<file path="src/rtl/nrisc_pkg.sv">
// Shared definitions for the nRisc core: datapath widths, opcode map and
// the fetch-stage state encoding.
package nrisc_pkg;

    localparam int ADDR_W = 8;
    localparam int DATA_W = 8;

    localparam logic [2:0] OP_ADD  = 3'd0;
    localparam logic [2:0] OP_SUB  = 3'd1;
    localparam logic [2:0] OP_AND  = 3'd2;
    localparam logic [2:0] OP_OR   = 3'd3;
    localparam logic [2:0] OP_LD   = 3'd4;
    localparam logic [2:0] OP_ST   = 3'd5;
    localparam logic [2:0] OP_BEQ  = 3'd6;
    localparam logic [2:0] OP_HALT = 3'd7;

    typedef enum logic [1:0] {
        IDLE   = 2'd0,
        FETCH  = 2'd1,
        ISSUE  = 2'd2,
        HALTED = 2'd3
    } fetch_state_e;

endpackage

</file>
<file path="src/rtl/nrisc_pc_reg.sv">
// Program counter: load (branch redirect) has priority over increment;
// otherwise the value is held. Increment wraps at 2^ADDR_W.
module nrisc_pc_reg
    import nrisc_pkg::*;
#(
    parameter logic [ADDR_W-1:0] RESET_PC = 8'h00
) (
    input  logic              clock,
    input  logic              reset_n,
    input  logic              i_load,
    input  logic [ADDR_W-1:0] i_load_val,
    input  logic              i_inc,
    output logic [ADDR_W-1:0] o_pc
);

    logic [ADDR_W-1:0] r_pc;

    // PC update: redirect, step or hold
    always_ff @(posedge clock or negedge reset_n) begin
        if (!reset_n) begin
            r_pc <= RESET_PC;
        end else if (i_load) begin
            r_pc <= i_load_val;
        end else if (i_inc) begin
            r_pc <= r_pc + ADDR_W'(1);
        end else begin
            r_pc <= r_pc;
        end
    end

    assign o_pc = r_pc;

endmodule

</file>
<file path="src/rtl/nrisc_fetch_unit.sv">
// Instruction fetch stage: req/ready fetch from instruction memory, one
// registered instruction issued per fetch, branch redirect and sticky halt.
module nrisc_fetch_unit
    import nrisc_pkg::*;
#(
    parameter logic [ADDR_W-1:0] RESET_PC    = 8'h00,
    parameter logic [2:0]        HALT_OPCODE = OP_HALT
) (
    input  logic              clock,
    input  logic              reset_n,
    output logic              imem_req,
    output logic [ADDR_W-1:0] imem_addr,
    input  logic              imem_ready,
    input  logic [DATA_W-1:0] imem_rdata,
    input  logic              stall,
    input  logic              branch_taken,
    input  logic [ADDR_W-1:0] branch_target,
    input  logic              halt,
    output logic [DATA_W-1:0] instr,
    output logic [2:0]        func_code,
    output logic [ADDR_W-1:0] instr_pc,
    output logic              instr_valid,
    output logic              halted
);

    fetch_state_e      r_state;
    fetch_state_e      w_next_state;
    logic [ADDR_W-1:0] w_pc;
    logic [DATA_W-1:0] r_instr;
    logic [ADDR_W-1:0] r_instr_pc;
    logic              w_capture;
    logic              w_accept;
    logic              w_stop;
    logic              w_load;
    logic              w_inc;

    // Halt wins over branch, branch wins over increment; pc is frozen on halt
    assign w_capture = (r_state == FETCH) && imem_ready;
    assign w_accept  = (r_state == ISSUE) && !stall;
    assign w_stop    = w_accept && (halt || (r_instr[DATA_W-1 -: 3] == HALT_OPCODE));
    assign w_load    = w_accept && !w_stop && branch_taken;
    assign w_inc     = w_accept && !w_stop && !branch_taken;

    nrisc_pc_reg #(
        .RESET_PC (RESET_PC)
    ) u_pc_reg (
        .clock      (clock),
        .reset_n    (reset_n),
        .i_load     (w_load),
        .i_load_val (branch_target),
        .i_inc      (w_inc),
        .o_pc       (w_pc)
    );

    // FSM state register
    always_ff @(posedge clock or negedge reset_n) begin
        if (!reset_n) begin
            r_state <= IDLE;
        end else begin
            r_state <= w_next_state;
        end
    end

    // FSM next-state logic
    always_comb begin
        w_next_state = r_state;
        case (r_state)
            IDLE: begin
                w_next_state = FETCH;
            end
            FETCH: begin
                if (imem_ready) begin
                    w_next_state = ISSUE;
                end else begin
                    w_next_state = FETCH;
                end
            end
            ISSUE: begin
                if (w_stop) begin
                    w_next_state = HALTED;
                end else if (w_accept) begin
                    w_next_state = FETCH;
                end else begin
                    w_next_state = ISSUE;
                end
            end
            HALTED: begin
                w_next_state = HALTED;
            end
            default: begin
                w_next_state = IDLE;
            end
        endcase
    end

    // FSM outputs, decoded purely from the state register
    always_comb begin
        imem_req    = 1'b0;
        instr_valid = 1'b0;
        halted      = 1'b0;
        case (r_state)
            FETCH: begin
                imem_req = 1'b1;
            end
            ISSUE: begin
                instr_valid = 1'b1;
            end
            HALTED: begin
                halted = 1'b1;
            end
            default: begin
                imem_req    = 1'b0;
                instr_valid = 1'b0;
                halted      = 1'b0;
            end
        endcase
    end

    // Instruction register, loaded only when memory answers a fetch
    always_ff @(posedge clock or negedge reset_n) begin
        if (!reset_n) begin
            r_instr    <= '0;
            r_instr_pc <= RESET_PC;
        end else if (w_capture) begin
            r_instr    <= imem_rdata;
            r_instr_pc <= w_pc;
        end else begin
            r_instr    <= r_instr;
            r_instr_pc <= r_instr_pc;
        end
    end

    assign imem_addr = w_pc;
    assign instr     = r_instr;
    assign func_code = r_instr[DATA_W-1 -: 3];
    assign instr_pc  = r_instr_pc;

endmodule

</file>
<file path="config.mk">
export PLATFORM = asap7
export DESIGN_NAME = nrisc_fetch_unit
export DESIGN_NICKNAME = d
export VERILOG_FILES = /design/src/rtl/nrisc_pkg.sv /design/src/rtl/nrisc_pc_reg.sv /design/src/rtl/nrisc_fetch_unit.sv
export SDC_FILE = /design/constraint.sdc
export NUM_CORES = 1
export LEC_CHECK = 0
export BUFFER_PORTS_ARGS = -buffer_cell BUFx4_ASAP7_75t_R
export CORE_MARGIN = 1.2
export CORE_UTILIZATION = 55
export CORNER = TC
export DETAILED_ROUTE_END_ITERATION = 16
export HOLD_SLACK_MARGIN = 12.0
export MAX_ROUTING_LAYER = M5
export PLACE_DENSITY_LB_ADDON = 0.25
export SLEW_MARGIN = 40
export SYNTH_ARGS = -nofsm -noshare
export SYNTH_HDL_FRONTEND = slang
export SYNTH_SLANG_ARGS = --single-unit
</file>
<file path="constraint.sdc">
# times in ps, capacitances in fF
create_clock -name clock -period 680 [get_ports clock]
set_input_delay 170 -clock clock [delete_from_list [all_inputs] [get_ports clock]]
set_output_delay 170 -clock clock [all_outputs]
set_load 10 [all_outputs]
</file>
==> results of run 1 <==
## layout make-up
class / count / area [sq um] / share of cell area [%]
flip-flops and latches: 26 / 9.856 / 36.36
inverters: 28 / 1.225 / 4.519
tie cells: 26 / 1.137 / 4.196
clock inverters: 1 / 0.07290 / 0.2690
clock buffers: 3 / 0.2187 / 0.8069
repair buffers: 53 / 5.468 / 20.17
multi-input cells: 81 / 7.902 / 29.16
well taps: 42 / 1.225 / 4.519
## flip-flops by register name, indices dropped and copies added, names as in the netlist
signal,cells
r_state,2
instr_pc,8
u_pc_reg.o_pc,8
instr,8
## cells in the mapped netlist
master | n | area share, %
BUFx3 | 1 | 0.44
OR4x1 | 1 | 0.52
AND4x1 | 1 | 0.52
OR3x1 | 8 | 3.5
OA211x2 | 1 | 0.59
NAND2x1 | 9 | 4.0
OR4x2 | 1 | 0.59
OR2x2 | 1 | 0.44
NOR2x1 | 5 | 2.2
AO32x1 | 2 | 1.2
AO22x2 | 1 | 0.74
OA21x2 | 11 | 5.7
AND3x1 | 3 | 1.3
OR5x1 | 1 | 0.59
BUFx2 | 5 | 1.8
OAI21x1 | 1 | 0.59
BUFx6f | 2 | 1.5
AND2x2 | 9 | 4.0
AO22x1 | 6 | 4.0
DFFASRHQNx1 | 26 | 50
INVx1 | 28 | 6.2
AO21x1 | 17 | 7.5
AOI21x1 | 2 | 1.2
NOR3x1 | 1 | 0.81
TIEHIx1 | 1 | 0.22
## layer usage
metal,vias up,routed length [um],track usage (%)
M1,590,-,-
M2,820,132,16.30
M3,125,211,16.67
M4,33,41,2.982
M5,0,27,2.738
M6,0,0,-
M7,-,0,-
## worst max path at each step
stage / slack [ps] / to / cells past startpoint / from
3_5_place_dp: 325 / u_pc_reg.o_pc[0] / 4 / stall
3_3_place_gp: 303 / instr[4] / 4 / imem_ready
6_report: 284 / instr_valid / 3 / r_state[1]
4_1_cts: 283 / instr_valid / 3 / r_state[1]
5_1_grt: 274 / instr_valid / 3 / r_state[1]
2_1_floorplan: 332 / instr[7] / 2 / instr[7]
## critical path: stages (launching register included)
cell and delay [ps]:
DFFASRHQNx1 83, INVx1 27, AND2x2 28, BUFx4 35
## kinds of logic after synthesis
logic type             share of synthesized area, %
flip-flops                                    49.85
AO/OA/AOI/OAI                                 21.46
other                                        0.2212
buffers and inverters                         9.956
AND/OR/NAND/NOR                               18.51
## stage by stage
stage / hold slack (ps) / total power, mW / worst slack, ps / std cells / cell area (sq um)
final: 67.37 / 0.3084 / 283.7 / 260 / 27.10
after global routing: 70.41 / 0.3188 / 274.2 / 260 / 27.10
after CTS: 68.14 / 0.3099 / 283.3 / 260 / 27.10
after detailed placement: 70.28 / 0.2921 / 325.4 / 256 / 26.81
after global placement: 70.43 / 0.2883 / 302.8 / 254 / 26.55
after floorplan: 71.91 / 0.2405 / 331.9 / 169 / 20.86
## where the power goes
part | internal, mW | switching [mW]
Combinational | 0.0688 | 0.130
Clock | 0.00523 | 0.0136
Sequential | 0.0737 | 0.0174
Total | 0.148 | 0.161
==> run_results.csv, run 1 <==
group,metric,value,unit
worst_setup_path,start_kind,"register",
place,routabilityCongestion,0.5279,
synth,synth_cell_type_count,25,
worst_setup_path,crit_arrival,226,ps
worst_hold_path,hp-start,"instr[3]",
global_route,gr-total-overflow,0,
die,rows,21,
cts,cts_root_buf,"BUFx2",
sta,tns,0,ps
die,dieHeight,8.395,um
global_route,globalRouteTotalUtil,10.34,%
worst_hold_path,whs_endpoint,"instr[3]",
sta,period_needed,396.3,ps
sta,drv_slew,0,
worst_setup_path,crit_type,"reg2out",
detailed_routing,final_antenna_net_count,0,
cts,clk_pin_slew_worst_paths,45,ps
worst_hold_path,whs_path_depth,2,
die,initial_utilization,58.70,%
detailed_routing,drt_pass1_iterations,2,
cts,postCtsSetupBuffers,0,
cts,postCtsHoldBufs,0,
worst_setup_path,rr_startpoint,"r_state[0]",
cells_and_area,final_cell_mix,"51 x BUFx4, 28 x INVx1, 26 x DFFASRHQNx1, 26 x TIEHIx1, 17 x AO21x1",
worst_setup_path,cp.required,510,ps
pwr,powerDensity,11380,mW/mm^2
cells_and_area,layout-drive-gt1-share,37.16,%
detailed_routing,vias,1568,
detailed_routing,drt-initial-drc-count,62,
synth,syn_avg_cell_area,0.1373,sq um
die,die_area,70.48,sq um
outcome,status,"complete, no violations",
die,ios,52,
detailed_routing,viasPerCell,6.031,
synth,netlist_instances,144,
die,dieWidth,8.395,um
cells_and_area,nFillCells,178,
synth,ys_ff_latch,26,
place,hpwl,335.9,um
sta,rsz0062_at_grt,"no",
worst_setup_path,reg2reg_to,"instr_pc[5]",
sta,period_share,58.28,%
worst_setup_path,critPathCaptureType,"output port",
die,core-area,33.68,sq um
sta,relSlewSlack,76.17,%
pwr,p_leak,19.74,nW
pwr,ir_worst_vdd,3.639,mV
place,port_buffers,51,
cts,insertion_delay,51,ps
synth,synth_area,19.77,sq um
worst_hold_path,hold_class,"reg2reg",
sta,setup-violations-final,0,
detailed_routing,drc,0,
detailed_routing,wl,413,um
worst_setup_path,rr_worst_depth,5,
sta,skew,5.405,ps
detailed_routing,routedWlPerCell,1.588,um
job,max_cap_violations,0,
global_route,grt_pass1_wl,711,um
synth,ys_seq_area_share,49.85,%
global_route,grt_max_degree,27,
synth,yosysWarnings,1,
cells_and_area,syn_to_final_growth,37.10,%
cells_and_area,layout.nets,241,
sta,worst_pin_slew,76.25,ps
cells_and_area,fin_util,80.48,%
sta,max_freq,2523,MHz
cells_and_area,layout_commonest_cell,"BUFx4",
cts,clockBufferDepth,2,
cts,h-tree-depth,1,
cts,cts_sinks,26,
global_route,grt_pass1_vias,1594,
cts,cts_buffers,3,
cts,post_cts_resize_count,0,
cells_and_area,antenna_cells,0,
sta,hold_viol,0,
worst_setup_path,cp_max_fo,5,
worst_setup_path,rrSetupSlack,425,ps
cts,tritoncts,"done",
Power figures use the tool's default switching activity.
==> inputs of run 2 (changes only) <==
--- a/config.mk
+++ b/config.mk
@@ -5,9 +5,10 @@
 export SDC_FILE = /design/constraint.sdc
 export NUM_CORES = 1
 export LEC_CHECK = 0
+export ABC_AREA = 1
 export BUFFER_PORTS_ARGS = -buffer_cell BUFx4_ASAP7_75t_R
 export CORE_MARGIN = 1.2
-export CORE_UTILIZATION = 55
+export CORE_UTILIZATION = 52
 export CORNER = TC
 export DETAILED_ROUTE_END_ITERATION = 16
 export HOLD_SLACK_MARGIN = 12.0
==> constraint.sdc (replaced) <==
# times in ps, capacitances in fF
create_clock -name clock -period 380 [get_ports clock]
set_input_delay 95 -clock clock [delete_from_list [all_inputs] [get_ports clock]]
set_output_delay 95 -clock clock [all_outputs]
set_load 10 [all_outputs]
==> run_results.csv, run 2 <==
group,metric,value,unit
job,max_cap_violations,0,
cells_and_area,antenna_cells,0,
synth,ys_seq_area_share,44.62,%
cells_and_area,multi_input_area,9.944,sq um
place,routabilityCongestion,0.5212,
worst_setup_path,crit_arrival,220,ps
die,rows,23,
synth,yosysMostFrequentCell,"NOR2x1",
die,core-area,39.91,sq um
cells_and_area,design_area,29.48,sq um
sta,period_needed,315.2,ps
cells_and_area,layout-drive-gt1-share,30.54,%
cells_and_area,fin_util,73.88,%
die,die_area,79.51,sq um
pwr,p_leak,20.32,nW
cells_and_area,fin_cells,285,
sta,relSlewSlack,69.00,%
global_route,grt_max_degree,27,
detailed_routing,drt-initial-drc-count,24,
sta,setup_slack,64.75,ps
worst_setup_path,cpLargestDelayFamily,"flip-flops",
pwr,ir_worst_vdd,6.392,mV
synth,async_reset_ff_share,100.0,%
die,dieWidth,8.917,um
synth,syn_avg_cell_area,0.1331,sq um
worst_setup_path,critPathMaxStageDelay,92,ps
cts,cts_root_buf,"BUFx2",
worst_setup_path,rr_startpoint,"r_state[0]",
detailed_routing,final_antenna_net_count,0,
worst_setup_path,start_kind,"register",
worst_setup_path,critPathCaptureType,"output port",
cts,clk_pin_slew_worst_paths,45,ps
sta,worst_pin_slew,99.20,ps
detailed_routing,viasPerCell,5.302,
detailed_routing,wl,394,um
pwr,powerDensity,21530,mW/mm^2
cts,postCtsSetupBuffers,0,
global_route,grt_pass1_wl,660,um
place,hpwl,319.5,um
synth,synth.top_cells.by_area,"DFFASRHQNx1 45%, NOR2x1 15%, AO21x1 7.5%",
cts,postCtsHoldBufs,0,
cells_and_area,syn_to_final_growth,33.46,%
sta,setup-violations-final,0,
die,dieHeight,8.917,um
global_route,globalRouteTotalUtil,8.379,%
worst_setup_path,crit_start,"r_state[0]",
synth,yosysWarnings,1,
worst_setup_path,cp_num_buf_inv,2,
synth,yosys.area.top_type_share,44.62,%
sta,skew,4.962,ps
sta,hold_ws,44.33,ps
cts,h-tree-depth,1,
cts,clockBufferDepth,2,
detailed_routing,routedWlPerCell,1.382,um
place,placement.setup.worst_slack,105.0,ps
cells_and_area,nFillCells,215,
synth,synth_common_cells,"38 x NOR2x1, 27 x INVx1, 26 x DFFASRHQNx1",
outcome,status,"complete, no violations",
place,port_buffers,51,
sta,hold_viol,0,
worst_setup_path,worst_path_max_delay_cell,"DFFASRHQNx1",
sta,period_share,82.96,%
die,ios,52,
cells_and_area,layout_commonest_cell,"BUFx4",
pwr,power.total,0.6347,mW
worst_setup_path,crit_path_cell_trace,"INVx4 > NOR2x2 > BUFx4",
global_route,gr-total-overflow,0,
synth,netlist_instances,166,
synth,ys_ff_latch,26,
synth,synth_cell_type_count,22,
cells_and_area,layout.nets,262,
cts,insertion_delay,51,ps
detailed_routing,drc,0,
worst_setup_path,crit_type,"reg2out",
synth,yosysTopAreaCell,"DFFASRHQNx1",
cells_and_area,sequential_cell_area,9.856,sq um
cts,post_cts_resize_count,0,
cts,cts_sinks,26,
sta,drv_slew,0,
detailed_routing,drt_pass1_iterations,3,
detailed_routing,vias,1511,
cts,tritoncts,"done",
global_route,grt_pass1_vias,1480,
sta,rsz0062_at_grt,"no",
worst_setup_path,cp_max_fo,4,
synth,synth_top_flop_cell,"DFFASRHQNx1",
cts,cts_buffers,3,
synth,synth_area,22.09,sq um
place,dp.cells,281,
worst_setup_path,cp.required,285,ps
die,initial_utilization,55.35,%
place,dpl-instance-area,29.19,sq um
worst_hold_path,hold_class,"in2async",
sta,max_freq,3172,MHz
sta,tns,0,ps
cells_and_area,final_cell_mix,"51 x BUFx4, 38 x NOR2x1, 27 x INVx1, 26 x DFFASRHQNx1, 26 x TIEHIx1",
run 2: changes by cell type after synthesis, sizes merged, moves of 4 or more:
cell	change
INV	+5
OA21	-10
NOR2	+35
AO22	-7
OR3	-8
OAI21	+6
AND2	-7
AOI21	+5
NAND2	+4
run 2: worst paths after layout:
| check | endpoint | slack, ps | cells past startpoint |
|---|---|---|---|
| max | instr_valid | 65 | 3 |
| min | instr[7] | 44 | 1 |
| max reg2reg | instr_pc[1] | 116 | 5 |
| min reg2reg | u_pc_reg.o_pc[1] | 61 | 1 |
| max in group asynchronous | instr_pc[4] | 311 | 1 |
| min in group clock | r_state[0] | 53 | 2 |
run 2: final cells by class:
| cell class | count | share of cell area (%) |
|---|---|---|
| Multi-Input combinational cell | 98 | 33.73 |
| Sequential cell | 26 | 33.43 |
| Timing Repair Buffer | 52 | 18.15 |
| Inverter | 33 | 5.292 |
| Tap cell | 46 | 4.550 |
| Tie cell | 26 | 3.858 |
| Clock buffer | 3 | 0.7418 |
| Clock inverter | 1 | 0.2473 |
run 2: cell families after synthesis:
family	count (synthesis)	synth area share, %
and+or+nand+nor	61	27.46
xor gates and xnor gates	3	2.178
AOI/OAI and AO/OA	34	15.38
buffers and inverters	41	10.17
DFF	26	44.62
other	1	0.1980
run 2: power by group:
part | total, mW | internal, mW | switching (mW) | leakage [nW]
Sequential | 0.182 | 0.136 | 0.0457 | 4.58
Clock | 0.0344 | 0.00938 | 0.0250 | 0.281
Combinational | 0.418 | 0.146 | 0.272 | 15.5
run 2: metal layers:
layer / track usage [%] / wire length, um / up-vias
M1: - / - / 614
M2: 14.50 / 159 / 796
M3: 12.07 / 176 / 73
M4: 2.450 / 38 / 28
M5: 2.553 / 20 / 0
M6: - / 0 / 0
M7: - / 0 / -
==> inputs of run 3 (changes only) <==
--- a/config.mk
+++ b/config.mk
@@ -8,7 +8,7 @@
 export ABC_AREA = 1
 export BUFFER_PORTS_ARGS = -buffer_cell BUFx4_ASAP7_75t_R
 export CORE_MARGIN = 1.2
-export CORE_UTILIZATION = 52
+export CORE_UTILIZATION = 47
 export CORNER = TC
 export DETAILED_ROUTE_END_ITERATION = 16
 export HOLD_SLACK_MARGIN = 12.0
==> constraint.sdc (replaced) <==
# times in ps, capacitances in fF
create_clock -name clock -period 270 [get_ports clock]
set_input_delay 67.5 -clock clock [delete_from_list [all_inputs] [get_ports clock]]
set_output_delay 67.5 -clock clock [all_outputs]
set_load 10 [all_outputs]
==> run_results.csv, run 3 (synthesized netlist as in run 2, its figures left out) <==
group,metric,value,unit
outcome,status,"complete, but fails checks",
outcome,violations,"negative setup slack",
cts,cts_buffers,3,
sta,relSlewSlack,79.68,%
sta,rsz0062_at_grt,"yes",
detailed_routing,drc,0,
sta,hold_ws,16.90,ps
sta,drv_slew,0,
sta,setup_slack,-3.917,ps
worst_setup_path,crit_path_cell_trace,"BUFx3 > NOR2x1 > BUFx6f",
worst_hold_path,hold_class,"in2async",
die,core-area,44.09,sq um
place,placement.setup.worst_slack,34.05,ps
cells_and_area,layout-drive-gt1-share,34.90,%
cts,tritoncts,"done",
cts,clk_pin_slew_worst_paths,44,ps
global_route,grt_max_degree,27,
cts,insertion_delay,51,ps
worst_setup_path,worst_path_max_delay_cell,"DFFASRHQNx1",
die,dieHeight,9.255,um
sta,max_freq,3651,MHz
job,max_cap_violations,0,
place,port_buffers,51,
pwr,power.total,0.9487,mW
worst_setup_path,critPathMaxStageDelay,87,ps
worst_setup_path,critPathCaptureType,"output port",
sta,worst_pin_slew,65.03,ps
global_route,globalRouteTotalUtil,8.159,%
detailed_routing,drt-initial-drc-count,19,
place,routabilityCongestion,0.5588,
cells_and_area,design_area,31.01,sq um
global_route,grt_pass1_wl,701,um
cts,cts_sinks,26,
sta,period_needed,273.9,ps
pwr,powerDensity,30590,mW/mm^2
detailed_routing,drt_pass1_iterations,3,
place,hpwl,328.5,um
sta,period_share,101.5,%
global_route,gr-total-overflow,0,
worst_setup_path,cp_num_buf_inv,2,
die,rows,24,
worst_setup_path,crit_type,"reg2out",
sta,setup-violations-final,1,
die,dieWidth,9.255,um
detailed_routing,vias,1571,
cts,cts_root_buf,"BUFx2",
detailed_routing,final_antenna_net_count,0,
sta,skew,4.850,ps
cts,clockBufferDepth,2,
cells_and_area,fin_cells,303,
worst_setup_path,cp.required,203,ps
die,initial_utilization,50.10,%
global_route,grt_pass1_vias,1540,
detailed_routing,wl,430,um
cells_and_area,layout_commonest_cell,"BUFx4",
cells_and_area,final_cell_mix,"48 x BUFx4, 38 x NOR2x1, 27 x INVx1, 26 x DFFASRHQNx1, 26 x TIEHIx1",
worst_setup_path,start_kind,"register",
sta,hold_viol,0,
pwr,p_leak,22.53,nW
place,dp.cells,284,
detailed_routing,viasPerCell,5.185,
worst_setup_path,cp_max_fo,4,
cells_and_area,antenna_cells,0,
cells_and_area,fin_util,70.34,%
worst_setup_path,crit_arrival,206,ps
sta,tns,-3.917,ps
cells_and_area,syn_to_final_growth,40.39,%
cts,h-tree-depth,1,
place,dpl-instance-area,29.28,sq um
pwr,ir_worst_vdd,5.403,mV
detailed_routing,routedWlPerCell,1.419,um
die,ios,52,
cells_and_area,layout.nets,278,
cts,postCtsHoldBufs,0,
worst_setup_path,cpLargestDelayFamily,"flip-flops",
die,die_area,85.66,sq um
run 3: changes by cell type in the layout (fill, tap and decap cells not counted):
cell and change:
BUFx3 +17, BUFx4 -3, BUFx6f +2
run 3: power breakdown:
group          total (mW)  internal (mW)  switching, mW  leakage [nW]
logic               0.662          0.247          0.415          17.7
registers           0.239          0.192         0.0471          4.58
clock network      0.0482         0.0132         0.0350         0.281
run 3: what timing repair did:
action | CTS | global route
gates resized for setup | 6 | 0
endpoints found under the hold margin | 0 | 0
cloned | 0 | 0
setup endpoints to repair | 6 | 11
setup buffers | 5 | 10
run 3: worst register-to-register path, stage by stage (launching register included):
cell and delay [ps]:
DFFASRHQNx1 87, INVx4 15, NOR2x2 15, BUFx3 23
NAND2x2 12, NOR2x2 29, OA21x2 35, INVx2 8
AOI21x1 11
run 3: path summary, 6_finish.rpt:
| path | from | endpoint | slack, ps | cells after the start |
|---|---|---|---|---|
| max | r_state[1] | halted | -4 | 3 |
| min in group clock | stall | r_state[0] | 26 | 2 |
| min | reset_n | instr[7] | 17 | 1 |
| max reg2reg | r_state[0] | u_pc_reg.o_pc[1] | 18 | 8 |
| max in group asynchronous | reset_n | r_state[1] | 228 | 1 |
| min reg2reg | u_pc_reg.o_pc[1] | u_pc_reg.o_pc[1] | 63 | 1 |
run 3: area by class of cell:
type                            instances  area (sq um)
Clock buffer                            3        0.2187
Clock inverter                          1       0.07290
Fill cell                             247         13.08
Inverter                               33         1.560
Multi-Input combinational cell         98         9.944
Sequential cell                        26         9.856
Tap cell                               48         1.400
Tie cell                               26         1.137
Timing Repair Buffer                   68         6.823
run 3: layer usage:
layer | part of all wire, % | vias up | GRT usage, % | wire length [um]
M1 | - | 646 | - | -
M2 | 40 | 814 | 14.10 | 172
M3 | 47 | 81 | 12.01 | 200
M4 | 7.0 | 30 | 1.782 | 30
M5 | 6.0 | 0 | 2.778 | 26
M6 | 0 | 0 | - | 0
M7 | 0 | - | - | 0
